===== src/rtl/alu_operand_pkg.sv =====
// Shared types and constants for the ALU operand stage.
//   alu_src_t : operand B source select
//   REG_IDX_W : register number width
//   XZR_IDX   : zero register, never a forwarding target
package alu_operand_pkg;

   typedef enum logic [1:0] {
      SRC_REG       = 2'd0,
      SRC_IMM       = 2'd1,
      SRC_IMM_SHIFT = 2'd2,
      SRC_ZERO      = 2'd3
   } alu_src_t;

   localparam int REG_IDX_W = 5;
   localparam logic [REG_IDX_W-1:0] XZR_IDX = 5'd31;

endpackage


===== src/rtl/fwd_select.sv =====
// Combinational forwarding priority match for one source operand.
// Ports:
//   idx       : source register number
//   rf_data   : register-file read data, used when no forward matches
//   fwd_valid : per-source forward enable
//   fwd_idx   : per-source destination register, source 0 in the LSBs
//   fwd_data  : per-source result, source 0 in the LSBs
//   value     : resolved operand value
module fwd_select
   import alu_operand_pkg::*;
#(
   parameter int WIDTH = 64,
   parameter int N_FWD = 2
) (
   input  logic [REG_IDX_W-1:0]       idx,
   input  logic [WIDTH-1:0]           rf_data,
   input  logic [N_FWD-1:0]           fwd_valid,
   input  logic [REG_IDX_W*N_FWD-1:0] fwd_idx,
   input  logic [WIDTH*N_FWD-1:0]     fwd_data,
   output logic [WIDTH-1:0]           value
);

   // Walk from the oldest source down to source 0 so the youngest match is
   // the last assignment and therefore wins; no match leaves rf_data.
   always_comb begin
      value = rf_data;
      for (int k = N_FWD - 1; k >= 0; k--) begin
         if (fwd_valid[k] &&
             (fwd_idx[k*REG_IDX_W +: REG_IDX_W] == idx) &&
             (idx != XZR_IDX)) begin
            value = fwd_data[k*WIDTH +: WIDTH];
         end
      end
   end

endmodule


===== src/rtl/alu_operand_stage.sv =====
// Registered ALU operand stage: forwards rs1/rs2, selects operand B and
// holds the result in a valid/ready pipeline register.
// Ports:
//   clk, reset           : clock, asynchronous active-high reset
//   in_valid / in_ready  : upstream handshake
//   read_data1/2, imm    : register-file data and pre-extended immediate
//   alu_src              : operand B select (alu_src_t)
//   rs1_idx, rs2_idx     : source register numbers
//   fwd_valid/idx/data   : forwarding sources, source 0 in the LSBs
//   out_valid / out_ready: downstream handshake
//   data1, data2         : operands A and B
//   store_data           : forwarded rs2 value regardless of alu_src
module alu_operand_stage
   import alu_operand_pkg::*;
#(
   parameter int WIDTH     = 64,
   parameter int N_FWD     = 2,
   parameter int IMM_SHIFT = 12
) (
   input  logic                       clk,
   input  logic                       reset,
   input  logic                       in_valid,
   output logic                       in_ready,
   input  logic [WIDTH-1:0]           read_data1,
   input  logic [WIDTH-1:0]           read_data2,
   input  logic [WIDTH-1:0]           imm,
   input  logic [1:0]                 alu_src,
   input  logic [REG_IDX_W-1:0]       rs1_idx,
   input  logic [REG_IDX_W-1:0]       rs2_idx,
   input  logic [N_FWD-1:0]           fwd_valid,
   input  logic [REG_IDX_W*N_FWD-1:0] fwd_idx,
   input  logic [WIDTH*N_FWD-1:0]     fwd_data,
   output logic                       out_valid,
   input  logic                       out_ready,
   output logic [WIDTH-1:0]           data1,
   output logic [WIDTH-1:0]           data2,
   output logic [WIDTH-1:0]           store_data
);

   logic [WIDTH-1:0] rs1_value;
   logic [WIDTH-1:0] rs2_value;
   logic [WIDTH-1:0] imm_shifted;
   logic [WIDTH-1:0] operand_b;
   logic             capture;
   alu_src_t         src_sel;

   fwd_select #(
      .WIDTH (WIDTH),
      .N_FWD (N_FWD)
   ) u_fwd_rs1 (
      .idx       (rs1_idx),
      .rf_data   (read_data1),
      .fwd_valid (fwd_valid),
      .fwd_idx   (fwd_idx),
      .fwd_data  (fwd_data),
      .value     (rs1_value)
   );

   fwd_select #(
      .WIDTH (WIDTH),
      .N_FWD (N_FWD)
   ) u_fwd_rs2 (
      .idx       (rs2_idx),
      .rf_data   (read_data2),
      .fwd_valid (fwd_valid),
      .fwd_idx   (fwd_idx),
      .fwd_data  (fwd_data),
      .value     (rs2_value)
   );

   // Bits shifted past the top are dropped.
   assign imm_shifted = imm << IMM_SHIFT;
   assign src_sel     = alu_src_t'(alu_src);

   always_comb begin
      operand_b = '0;
      case (src_sel)
         SRC_REG:       operand_b = rs2_value;
         SRC_IMM:       operand_b = imm;
         SRC_IMM_SHIFT: operand_b = imm_shifted;
         SRC_ZERO:      operand_b = '0;
         default:       operand_b = '0;
      endcase
   end

   // out_ready only reaches in_ready; data registers see it solely through
   // the capture enable, so no combinational path reaches the data outputs.
   assign in_ready = !out_valid || out_ready;
   assign capture  = in_valid && in_ready;

   always_ff @(posedge clk or posedge reset) begin
      if (reset) begin
         out_valid  <= 1'b0;
         data1      <= '0;
         data2      <= '0;
         store_data <= '0;
      end else if (capture) begin
         out_valid  <= 1'b1;
         data1      <= rs1_value;
         data2      <= operand_b;
         store_data <= rs2_value;
      end else if (out_ready) begin
         // Bundle consumed with nothing new behind it; data holds.
         out_valid  <= 1'b0;
      end
   end

endmodule


===== config.mk =====
export PLATFORM = ihp-sg13g2
export DESIGN_NAME = alu_operand_stage
export DESIGN_NICKNAME = d
export VERILOG_FILES = /design/src/rtl/alu_operand_pkg.sv /design/src/rtl/fwd_select.sv /design/src/rtl/alu_operand_stage.sv
export SDC_FILE = /design/constraint.sdc
export NUM_CORES = 1
export LEC_CHECK = 0
export BUFFER_PORTS_ARGS = -buffer_cell sg13g2_buf_2
export CORE_MARGIN = 20
export CORE_UTILIZATION = 54
export CTS_CLUSTER_DIAMETER = 150
export DETAILED_ROUTE_END_ITERATION = 8
export GPL_TIMING_DRIVEN = 1
export PLACE_DENSITY_LB_ADDON = 0.08
export SYNTH_ARGS = -nofsm -noshare
export SYNTH_HDL_FRONTEND = slang
export SYNTH_SLANG_ARGS = --single-unit

===== constraint.sdc =====
create_clock -name clk -period 10.31 [get_ports clk]
set_input_delay 0.5155 -clock clk [delete_from_list [all_inputs] [get_ports clk]]
set_output_delay 0.5155 -clock clk [all_outputs]
set_load 0.05 [all_outputs]

==> results of run 1 <==
## cells in the mapped netlist, drive strengths merged, types with 2 or more instances
library cell	instances
a21o	52
a21oi	28
a22oi	52
and2	6
and4	2
buf	101
dfrbpq	193
inv	9
mux2	229
nand2	134
nand2b	2
nand3b	8
nand4	4
nor2	67
nor2b	10
nor4	4
o21ai	231
xnor2	3
xor2	16
## flip-flops by register name, indices dropped and copies added, names as in the netlist
signal	cells
data2	64
store_data	64
data1	64
out_valid	1
## critical path: stages
cell            delay [ps]
sg13g2_buf_2            80
sg13g2_xor2_1          120
sg13g2_nor4_1          180
sg13g2_nand4_1         580
sg13g2_buf_1           340
sg13g2_buf_1           230
sg13g2_buf_1           220
sg13g2_mux2_1          180
sg13g2_nor2_1           40
sg13g2_o21ai_1          90
## per-layer routing
metal / track usage (%) / part of all wire, % / up-vias
Metal1: - / - / 5569
Metal2: 35.7 / 49 / 5424
Metal3: 24.9 / 46 / 369
Metal4: 1.09 / 5.0 / 10
Metal5: 0 / 0.14 / -
## worst min-delay path by stage
| stage | end | cells past startpoint | start |
|---|---|---|---|
| CTS | data1[39] | 2 | data1[39] |
| global placement | data1[37] | 2 | data1[37] |
| finish | data1[59] | 2 | data1[59] |
| floorplan | store_data[10] | 2 | store_data[10] |
| global route | data1[33] | 2 | data1[33] |
| detailed placement | data1[39] | 2 | data1[39] |
## cell type report
type / count / area, µm² / area share (%)
Sequential cell: 193 / 9450 / 35.0
Timing Repair Buffer: 705 / 6100 / 22.6
Clock inverter: 1 / 5.44 / 0.0202
Multi-Input combinational cell: 851 / 9890 / 36.6
Clock buffer: 49 / 1500 / 5.57
Inverter: 9 / 49.0 / 0.181
## stage by stage
stage                     instance area, µm²  instances  hold slack (ps)  total power, W
after global placement                 25500       1758              270         0.00171
after global routing                   27000       1808              296         0.00247
after CTS                              27000       1808              283         0.00240
after detailed placement               25500       1758              275         0.00172
after floorplan                        20400       1154              408         0.00152
final                                  27000       1808              282         0.00241
## power by group
part           switching (W)  internal, W
Combinational       0.000350     0.000178
Sequential         0.0000414      0.00114
Clock               0.000231     0.000461
Total               0.000623      0.00178
## logic make-up (layout without fill, tap and decap cells)
logic type,Yosys count,in the layout
flops,193,193
buf+inv,110,764
simple gates,239,239
mux,229,229
xor+xnor,19,19
compound gates,364,364
==> parameters.txt, run 1 <==
Parameter                              Value

Synthesis
  Sequential-to-total area share from yosys stat    a little under half
  Share of the synthesized area in the top cell type    between 40% and 50%
  Yosys warns    1
  Yosys top cell by area    sg13g2_dfrbpq_1
  Fraction of synthesized area in multiplexers    between 20% and 30%
  Net count after synthesis    between 1500 and 2000
  Top flip-flop cell by instance count after synthesis    sg13g2_dfrbpq_1
  Mean instance size in the synthesized netlist    roughly 18 µm²
  Post-synthesis simple-gate area fraction    between 9 and 10%
  Top cells by area, synth    sg13g2_dfrbpq_1 (46%), sg13g2_mux2_1 (20%), sg13g2_o21ai_1 (10%)
  Number of distinct library cell variants in the gate-level netlist after synthesis    28
  Synthesized instance count    ~1200
  Dominant combinational cell family by area after synthesis    multiplexers
  Share of the synthesized netlist area taken by xor and xnor gates    around 1.3%
  Cell Area, Synth    just over 20000 µm²
  Compound-gate portion of the synthesized area    roughly 18%
  Number of synthesized register bits    roughly 190

Timing
  Hold Fails Final Rpt    0
  Setup slack of the critical path after layout    between 7000 and 8000 ps
  Actual transition at the worst max-transition pin    656 ps
  Pins over their fanout limit    1
  Post-route fraction of the period consumed by the critical path    between 20 and 25%
  Pins over their slew limit    0
  Final min period    around 2400 ps
  RSZ-0062 raised after global routing    false
  Normalized max-slew margin    73.8%
  Setup tns final    0 ps
  Maximum achievable frequency    ~430 MHz
  Clock Skew    ~4.2 ps
  Final setup violation count    0

Floorplan
  Die X-Extent    between 200 and 250 µm
  Tap cell count    0
  Overall die area    between 50000 and 60000 µm²
  Effective utilization at floorplan    between 50% and 60%
  Std-Cell Core Area    between 30000 and 40000 µm²
  I/O pin count    between 500 and 600
  Vert. Die Dim    235 µm
  Cell row count    50

Clock tree
  H-tree lvl count    5
  Cts bufs inserted    slightly below 50
  CTS hold repair buffers    0
  Cts repair resizes    0
  Buffers inserted during post-CTS setup optimization    0
  CTS tree    done
  Root Buffer    sg13g2_buf_8
  Clock Sinks    ~190
  Clock slew at the register clock pins of the worst setup and hold paths    approximately 30 ps
  Clock latency of the later-clocked register in the worst-skew pair    approximately 380 ps
  CTS max path bufs    3

Job
  Maximum capacitance violations    0

GRT
  Global route total overflow    0
  Antenna violations before repair    0
  Wire length of the first global-routing pass    around 90 mm
  Vias in the first global route    roughly 12000
  GRT Total Usage    between 10% and 20%
  Maximum number of pins on one net before global-route repair    17

Worst hold path
  Hold Crit Class    flop to flop

Route
  WL Metal2    31.8 mm
  DR WL Metal3    around 30 mm
  Average detailed-routed wire length per instance    36.2 µm
  Drt total wl    between 60 and 70 mm
  ANT nets after route    0
  Detailed-routing iteration count for the pre-antenna-repair pass    4
  Number of vias after detailed routing    between 10000 and 15000
  Remaining design rule violation count    0
  DR iter-0 viols    between 700 and 800
  Vias per Instance    between 6 and 7
  Routed length on Metal4    between 3 and 4 mm

Critical path
  Arrival time worst endpoint    approximately 2600 ps
  Critical Path Start Type    input port
  Setup crit end kind    flop
  Setup crit end    data1[37]
  Reg-to-reg setup timing slack    between 8000 and 9000 ps
  Critical Path Source    rs1_idx[3]
  Max Fanout on Critical Path    8
  Critical path type    input port to flop
  Critical register-to-register path startpoint    out_valid
  Endpoint of the lowest-slack register-to-register path    data2[39]
  Depth of the worst register-to-register path    8
  Worst EP required    10550 ps

Final layout
  Antenna diode instance count    0
  Most frequent cells in the layout    sg13g2_buf_2 (541), sg13g2_o21ai_1 (231), sg13g2_mux2_1 (229), sg13g2_dfrbpq_1 (193), sg13g2_buf_1 (164)
  Nets@finish    2157
  Ratio of cells with drive above 1 in the final layout    between 30% and 40%
  Leading cell type in the layout, fill and taps excluded    sg13g2_buf_2
  Syn-to-layout area delta    32.1%
  Final core utilization    between 70% and 80%
  Number of fill cells    1680

Pwr
  Worst supply voltage drop on vdd    0.00163 V
  Power density relative to cell area    between 80 and 90 nW/µm²
  Leakage    around 820 nW

Placement
  Gpl congestion    0.636
  Count of port buffers added during placement    approximately 540
  Setup slack after placement    7600 ps
  Total half-perimeter wirelength after legalization and detailed placement    56.2 mm

Status
  Violations in the final reports    max-fanout violations
  Outcome    finished with violations
(Power assumes the default switching activity.)
==> run 2, diff against run 1 <==
Settings changed: ABC_AREA set to 1, CORE_UTILIZATION 54 to 52.
Clock period 10.31 ns to 2.18 ns, I/O delays scaled along.
==> parameters.txt, run 2 <==
Parameter                              Value

Floorplan
  Effective utilization at floorplan    between 50% and 60%
  Cell row count    54
  Tap cell count    0
  Die X-Extent    250 µm
  Overall die area    62700 µm²
  Std-Cell Core Area    around 43000 µm²
  Vert. Die Dim    250 µm
  I/O pin count    542

Pwr
  Leakage    roughly 970 nW
  Worst supply voltage drop on vdd    between 0.005 and 0.006 V
  Power density relative to cell area    roughly 380 nW/µm²

Worst hold path
  Hold_sp    imm[61]
  Hold Crit Class    input port to flop
  Capture endpoint of the worst hold path    data2[61]
  Number of cells traversed by the worst hold path    3

Timing
  RSZ-0062 raised after global routing    false
  Pins over their fanout limit    1
  Actual transition at the worst max-transition pin    between 400 and 500 ps
  Pins over their slew limit    0
  Maximum achievable frequency    547 MHz
  Final min period    about 1800 ps
  Setup tns final    0 ps
  Post-route fraction of the period consumed by the critical path    between 80% and 90%
  Normalized max-slew margin    slightly above 80%
  Setup slack of the critical path after layout    around 350 ps
  Clock Skew    approximately 6.2 ps
  Hold Fails Final Rpt    0
  Final setup violation count    0

Clock tree
  Clock Sinks    ~190
  Clock slew at the register clock pins of the worst setup and hold paths    30 ps
  Cts repair resizes    0
  CTS tree    done
  Cts bufs inserted    between 40 and 50
  Clock latency of the later-clocked register in the worst-skew pair    between 300 and 400 ps
  CTS max path bufs    3
  Root Buffer    sg13g2_buf_8
  H-tree lvl count    5

Critical path
  Worst EP required    between 2000 and 2500 ps
  Critical path type    input port to flop
  Reg-to-reg setup timing slack    between 300 and 400 ps
  Critical Path Start Type    input port
  Depth of the worst register-to-register path    9
  Max Fanout on Critical Path    8
  Setup crit end kind    flop
  Critical register-to-register path startpoint    out_valid
  Endpoint of the lowest-slack register-to-register path    data1[55]
  Arrival time worst endpoint    approximately 2100 ps

Route
  ANT nets after route    0
  Average detailed-routed wire length per instance    between 30 and 40 µm
  WL Metal2    roughly 38 mm
  DR iter-0 viols    between 1000 and 1500
  DR WL Metal3    approximately 39 mm
  Number of vias after detailed routing    15000
  Remaining design rule violation count    0
  Detailed-routing iteration count for the pre-antenna-repair pass    5
  Vias per Instance    roughly 6.3
  Routed length on Metal4    a little under 6 mm
  Drt total wl    between 80 and 90 mm

Final layout
  Leading cell type in the layout, fill and taps excluded    sg13g2_buf_2
  Nets@finish    between 2000 and 3000
  Ratio of cells with drive above 1 in the final layout    between 30% and 40%
  Largest registers    data1: 64 flops, data2: 64 flops, store_data: 64 flops
  Most frequent cells in the layout    sg13g2_buf_2 (559), sg13g2_nand3_1 (264), sg13g2_buf_1 (214), sg13g2_dfrbpq_1 (193), sg13g2_a21oi_1 (175)
  Syn-to-layout area delta    36.4%
  Fin cells    2384
  Antenna diode instance count    0

Synthesis
  Number of distinct library cell variants in the gate-level netlist after synthesis    27
  Top flip-flop cell by instance count after synthesis    sg13g2_dfrbpq_1
  Yosys warns    1
  Cell Area, Synth    between 20000 and 25000 µm²
  Top cells by area, synth    sg13g2_dfrbpq_1 (41%), sg13g2_nand3_1 (10%), sg13g2_a21oi_1 (6.9%)
  Synth cell count leaders    sg13g2_nand3_1 (264), sg13g2_dfrbpq_1 (193), sg13g2_a21oi_1 (175)
  Mean instance size in the synthesized netlist    about 15 µm²
  Number of synthesized register bits    193
  Yosys top cell by area    sg13g2_dfrbpq_1
  Library cell with the highest instance count after synthesis    sg13g2_nand3_1
  Sequential-to-total area share from yosys stat    just over 40%
  Net count after synthesis    1895
  Share of the synthesized area in the top cell type    roughly two fifths
  Synthesized instance count    approximately 1500

GRT
  Vias in the first global route    about 15000
  Global route total overflow    0
  Maximum number of pins on one net before global-route repair    17
  Wire length of the first global-routing pass    approximately 120 mm
  GRT Total Usage    between 10% and 20%
  Antenna violations before repair    0

Placement
  Count of port buffers added during placement    roughly 540
  Number of cells in the design after placement    about 2200
  Setup slack after placement    about 500 ps
  Total half-perimeter wirelength after legalization and detailed placement    67.3 mm
  Gpl congestion    0.624

Status
  Violations in the final reports    max-fanout violations
  Outcome    finished with violations

Job
  Maximum capacitance violations    0
==> run 2: worst max-delay path, cell delays in order <==
cell and delay (ps):
sg13g2_dlygate4sd3_1 350, sg13g2_buf_2 80, sg13g2_nand2b_1 90, sg13g2_nand2_1 250, sg13g2_inv_4 90, sg13g2_buf_4 140, sg13g2_buf_1 180, sg13g2_buf_1 220
sg13g2_nor2_1 70, sg13g2_a21oi_1 90, sg13g2_dlygate4sd3_1 400
==> run 2: what timing repair did <==
item                                    CTS  global route
hold buffers                            135             1
setup buffers                             0             0
endpoints found under the setup margin    0             0
endpoints found under the hold margin   103             1
==> run 2: power by group <==
group | internal [W] | switching, W
logic | 0.00107 | 0.00195
registers | 0.00537 | 0.000232
clock network | 0.00218 | 0.00115
==> run 2: worst max path at each step <==
stage / to / slack [ps] / cells after the start / start
floorplan: data1[0] / 200 / 1 / reset
global placement: data2[35] / 540 / 12 / rs2_idx[2]
detailed placement: data1[27] / 500 / 11 / rs1_idx[3]
CTS: data1[29] / 390 / 9 / out_valid
global route: data1[50] / 220 / 9 / out_valid
finish: data1[55] / 350 / 11 / out_ready
==> run 2: cell families (layout without fill, tap and decap cells) <==
group / count (synthesis) / count (layout) / synth area share (%)
DFF: 193 / 193 / 41.1
buffers and inverters: 268 / 1105 / 12.5
AOI/OAI and AO/OA: 386 / 386 / 17.2
xor gates and xnor gates: 9 / 9 / 0.568
and+or+nand+nor: 691 / 691 / 28.6
==> run 2: area by class of cell <==
type | count | area [µm²]
clock buffer | 49 | 1500
clock inverter | 1 | 5.44
fill | 2000 | 11400
sequential | 193 | 9450
timing repair buffer | 916 | 8950
multi-input combinational | 1086 | 10700
inverter | 139 | 793
==> run 2: per-layer routing <==
layer | share of wire, % | vias to the layer above | global-route usage [%]
Metal4 | 7.2 | 29 | 1.25
Metal5 | 0.22 | - | 0
Metal3 | 47 | 802 | 28.1
Metal2 | 46 | 7035 | 38.5
Metal1 | - | 7109 | -
==> run 2: per-stage QoR <==
step	area, µm²	hold WS [ps]	utilization, %	power [W]
global placement	27600	288	64.6	0.00831
detailed placement	27600	289	64.6	0.00834
CTS	31400	0.226	73.2	0.0119
floorplan	23000	254	-	0.00731
finish	31400	7.95	73.3	0.0120
global route	31400	3.13	73.3	0.0123
==> run 3, diff against run 2 <==
Settings changed: CORE_UTILIZATION 52 to 47.
Clock period 2.18 ns to 1.5 ns, I/O delays scaled along.
==> parameters.txt, run 3 (synthesis gave the netlist of run 2 again) <==
Parameter                              Value

Clock tree
  Cts bufs inserted    49
  H-tree lvl count    5
  Clock latency of the later-clocked register in the worst-skew pair    approximately 390 ps
  CTS max path bufs    3
  Root Buffer    sg13g2_buf_8
  Clock Sinks    approximately 190
  CTS tree    done
  Clock slew at the register clock pins of the worst setup and hold paths    around 30 ps

Floorplan
  Overall die area    68300 µm²
  Tap cell count    0
  Std-Cell Core Area    about 48000 µm²
  Effective utilization at floorplan    between 40% and 50%
  Cell row count    57
  Die X-Extent    between 200 and 300 µm
  Vert. Die Dim    261 µm
  I/O pin count    approximately 540

Timing
  Hold Fails Final Rpt    0
  Clock Skew    about 17 ps
  Pins over their slew limit    0
  Actual transition at the worst max-transition pin    approximately 290 ps
  Final min period    1440 ps
  RSZ-0062 raised after global routing    false
  Final setup violation count    0
  Normalized max-slew margin    between 80% and 90%
  Post-route fraction of the period consumed by the critical path    a little over nine tenths
  Setup tns final    0 ps
  Maximum achievable frequency    about 700 MHz
  Pins over their fanout limit    1

Critical path
  Worst EP required    1770 ps
  Slowest cell on crit path    sg13g2_dlygate4sd3_1
  Critical path depth in cells    9
  Critical path type    flop to flop
  Family with the most delay on the worst path    buffers and inverters
  Worst path buffer plus inverter count    5
  Critical Path Start Type    flop
  Depth of the worst register-to-register path    9
  Setup crit end kind    flop
  Peak per-stage delay on the critical path    about 390 ps
  Arrival time worst endpoint    about 1700 ps
  Max Fanout on Critical Path    8
  Cell Chain, Critical Path    nand2b_1 > nand2_2 > buf_8 > buf_8 > buf_2 > buf_4 > a21oi_1 > a21oi_1 > dlygate4sd3_1

Final layout
  Nets@finish    between 2000 and 3000
  Syn-to-layout area delta    49.3%
  Leading cell type in the layout, fill and taps excluded    sg13g2_buf_2
  Most frequent cells in the layout    sg13g2_buf_2 (591), sg13g2_dlygate4sd3_1 (278), sg13g2_nand3_1 (264), sg13g2_dfrbpq_1 (192), sg13g2_buf_1 (190)
  Number of fill cells    2154
  Largest registers    data1: 64 flops, data2: 64 flops, store_data: 64 flops
  Final core utilization    between 70 and 80%
  Ratio of cells with drive above 1 in the final layout    around 33%
  Final design instance area without fill    approximately 34000 µm²
  Antenna diode instance count    0

GRT
  Wire length of the first global-routing pass    126 mm
  GRT Total Usage    between 10% and 20%
  Global route total overflow    0
  Maximum number of pins on one net before global-route repair    17
  Vias in the first global route    15900
  Antenna violations before repair    0

Pwr
  Reg power frac    between 40% and 50%
  Clock share of power    between 20 and 30%
  Power density relative to cell area    between 500 and 600 nW/µm²
  Internal portion of total power    roughly 0.013 W
  Power share of the combinational group    between 20% and 30%
  Worst supply voltage drop on vdd    roughly 0.01 V
  Net switching power figure    0.00498 W
  Leakage    1160 nW
  Switching share of total power    between 20 and 30%
  Overall Power    approximately 0.018 W

Job
  Maximum capacitance violations    0

Placement
  Post-Place Cell Area    roughly 28000 µm²
  Gpl congestion    0.624
  Count of port buffers added during placement    541
  Total half-perimeter wirelength after legalization and detailed placement    68.8 mm

Route
  Number of vias after detailed routing    between 15000 and 20000
  Vias per Instance    6.26
  DR iter-0 viols    1261
  Detailed-routing iteration count for the pre-antenna-repair pass    4
  Average detailed-routed wire length per instance    35.0 µm
  ANT nets after route    0
  Remaining design rule violation count    0
  Drt total wl    89.5 mm

Worst hold path
  Number of cells traversed by the worst hold path    3
  Hold Crit Class    input port to flop

Status
  Outcome    finished with violations
  Violations in the final reports    max-fanout violations
-- run 3: worst register-to-register path, delay by kind of cell, from the launching register on --
family | cells | stage delay (ps)
and+or+nand+nor | 2 | 160
buffers and inverters | 5 | 820
DFF | 1 | 190
AOI/OAI and AO/OA | 2 | 160
-- run 3: cell type report --
type                       instances  area, µm²  share of cell area [%]
inverter                         139        797                    2.32
sequential                       193       9460                    27.5
clock buffer                      49       1500                    4.38
timing repair buffer            1091      11900                    34.7
clock inverter                     1       5.44                  0.0158
multi-input combinational       1086      10700                    31.1
-- run 3: path summary, 6_finish.rpt --
| kind | from | to | slack, ps |
|---|---|---|---|
| max reg2reg | out_valid | data1[23] | 60 |
| min reg2reg | store_data[47] | store_data[47] | 300 |
| min in group asynchronous | reset | store_data[51] | 360 |
| min | imm[51] | data2[51] | 20 |
| max in group asynchronous | reset | data1[22] | 570 |
| max | out_valid | data1[23] | 60 |
-- run 3: power by group through the flow --
stage / sequential [W] / combinational (W) / clock (W)
after floorplan: 0.00939 / 0.00121 / 0
after global placement: 0.00819 / 0.00400 / 0
after detailed placement: 0.00819 / 0.00403 / 0
after CTS: 0.00815 / 0.00457 / 0.00486
after global routing: 0.00820 / 0.00493 / 0.00508
final: 0.00816 / 0.00469 / 0.00489
-- run 3: per-layer routing --
| layer | GRT usage [%] | wire [µm] | vias to the layer above |
|---|---|---|---|
| Metal5 | 0.0703 | 333 | - |
| Metal4 | 1.30 | 6520 | 26 |
| Metal3 | 26.7 | 40300 | 867 |
| Metal2 | 38.9 | 42400 | 7636 |
| Metal1 | - | - | 7479 |
-- run 3: metrics by stage --
step,hold slack [ps],instances,worst slack [ps]
detailed placement,289,2230,122
floorplan,220,1547,124
global placement,287,2230,159
CTS,0.186,2544,25.4
global route,0.458,2559,1.43
finish,18.2,2559,62.4
-- run 3: timing repair --
item	4_1_cts	5_1_grt
hold buffers	264	14
setup endpoints to repair	0	21
gates resized for setup	0	11
setup buffers	0	1
endpoints found under the hold margin	187	14
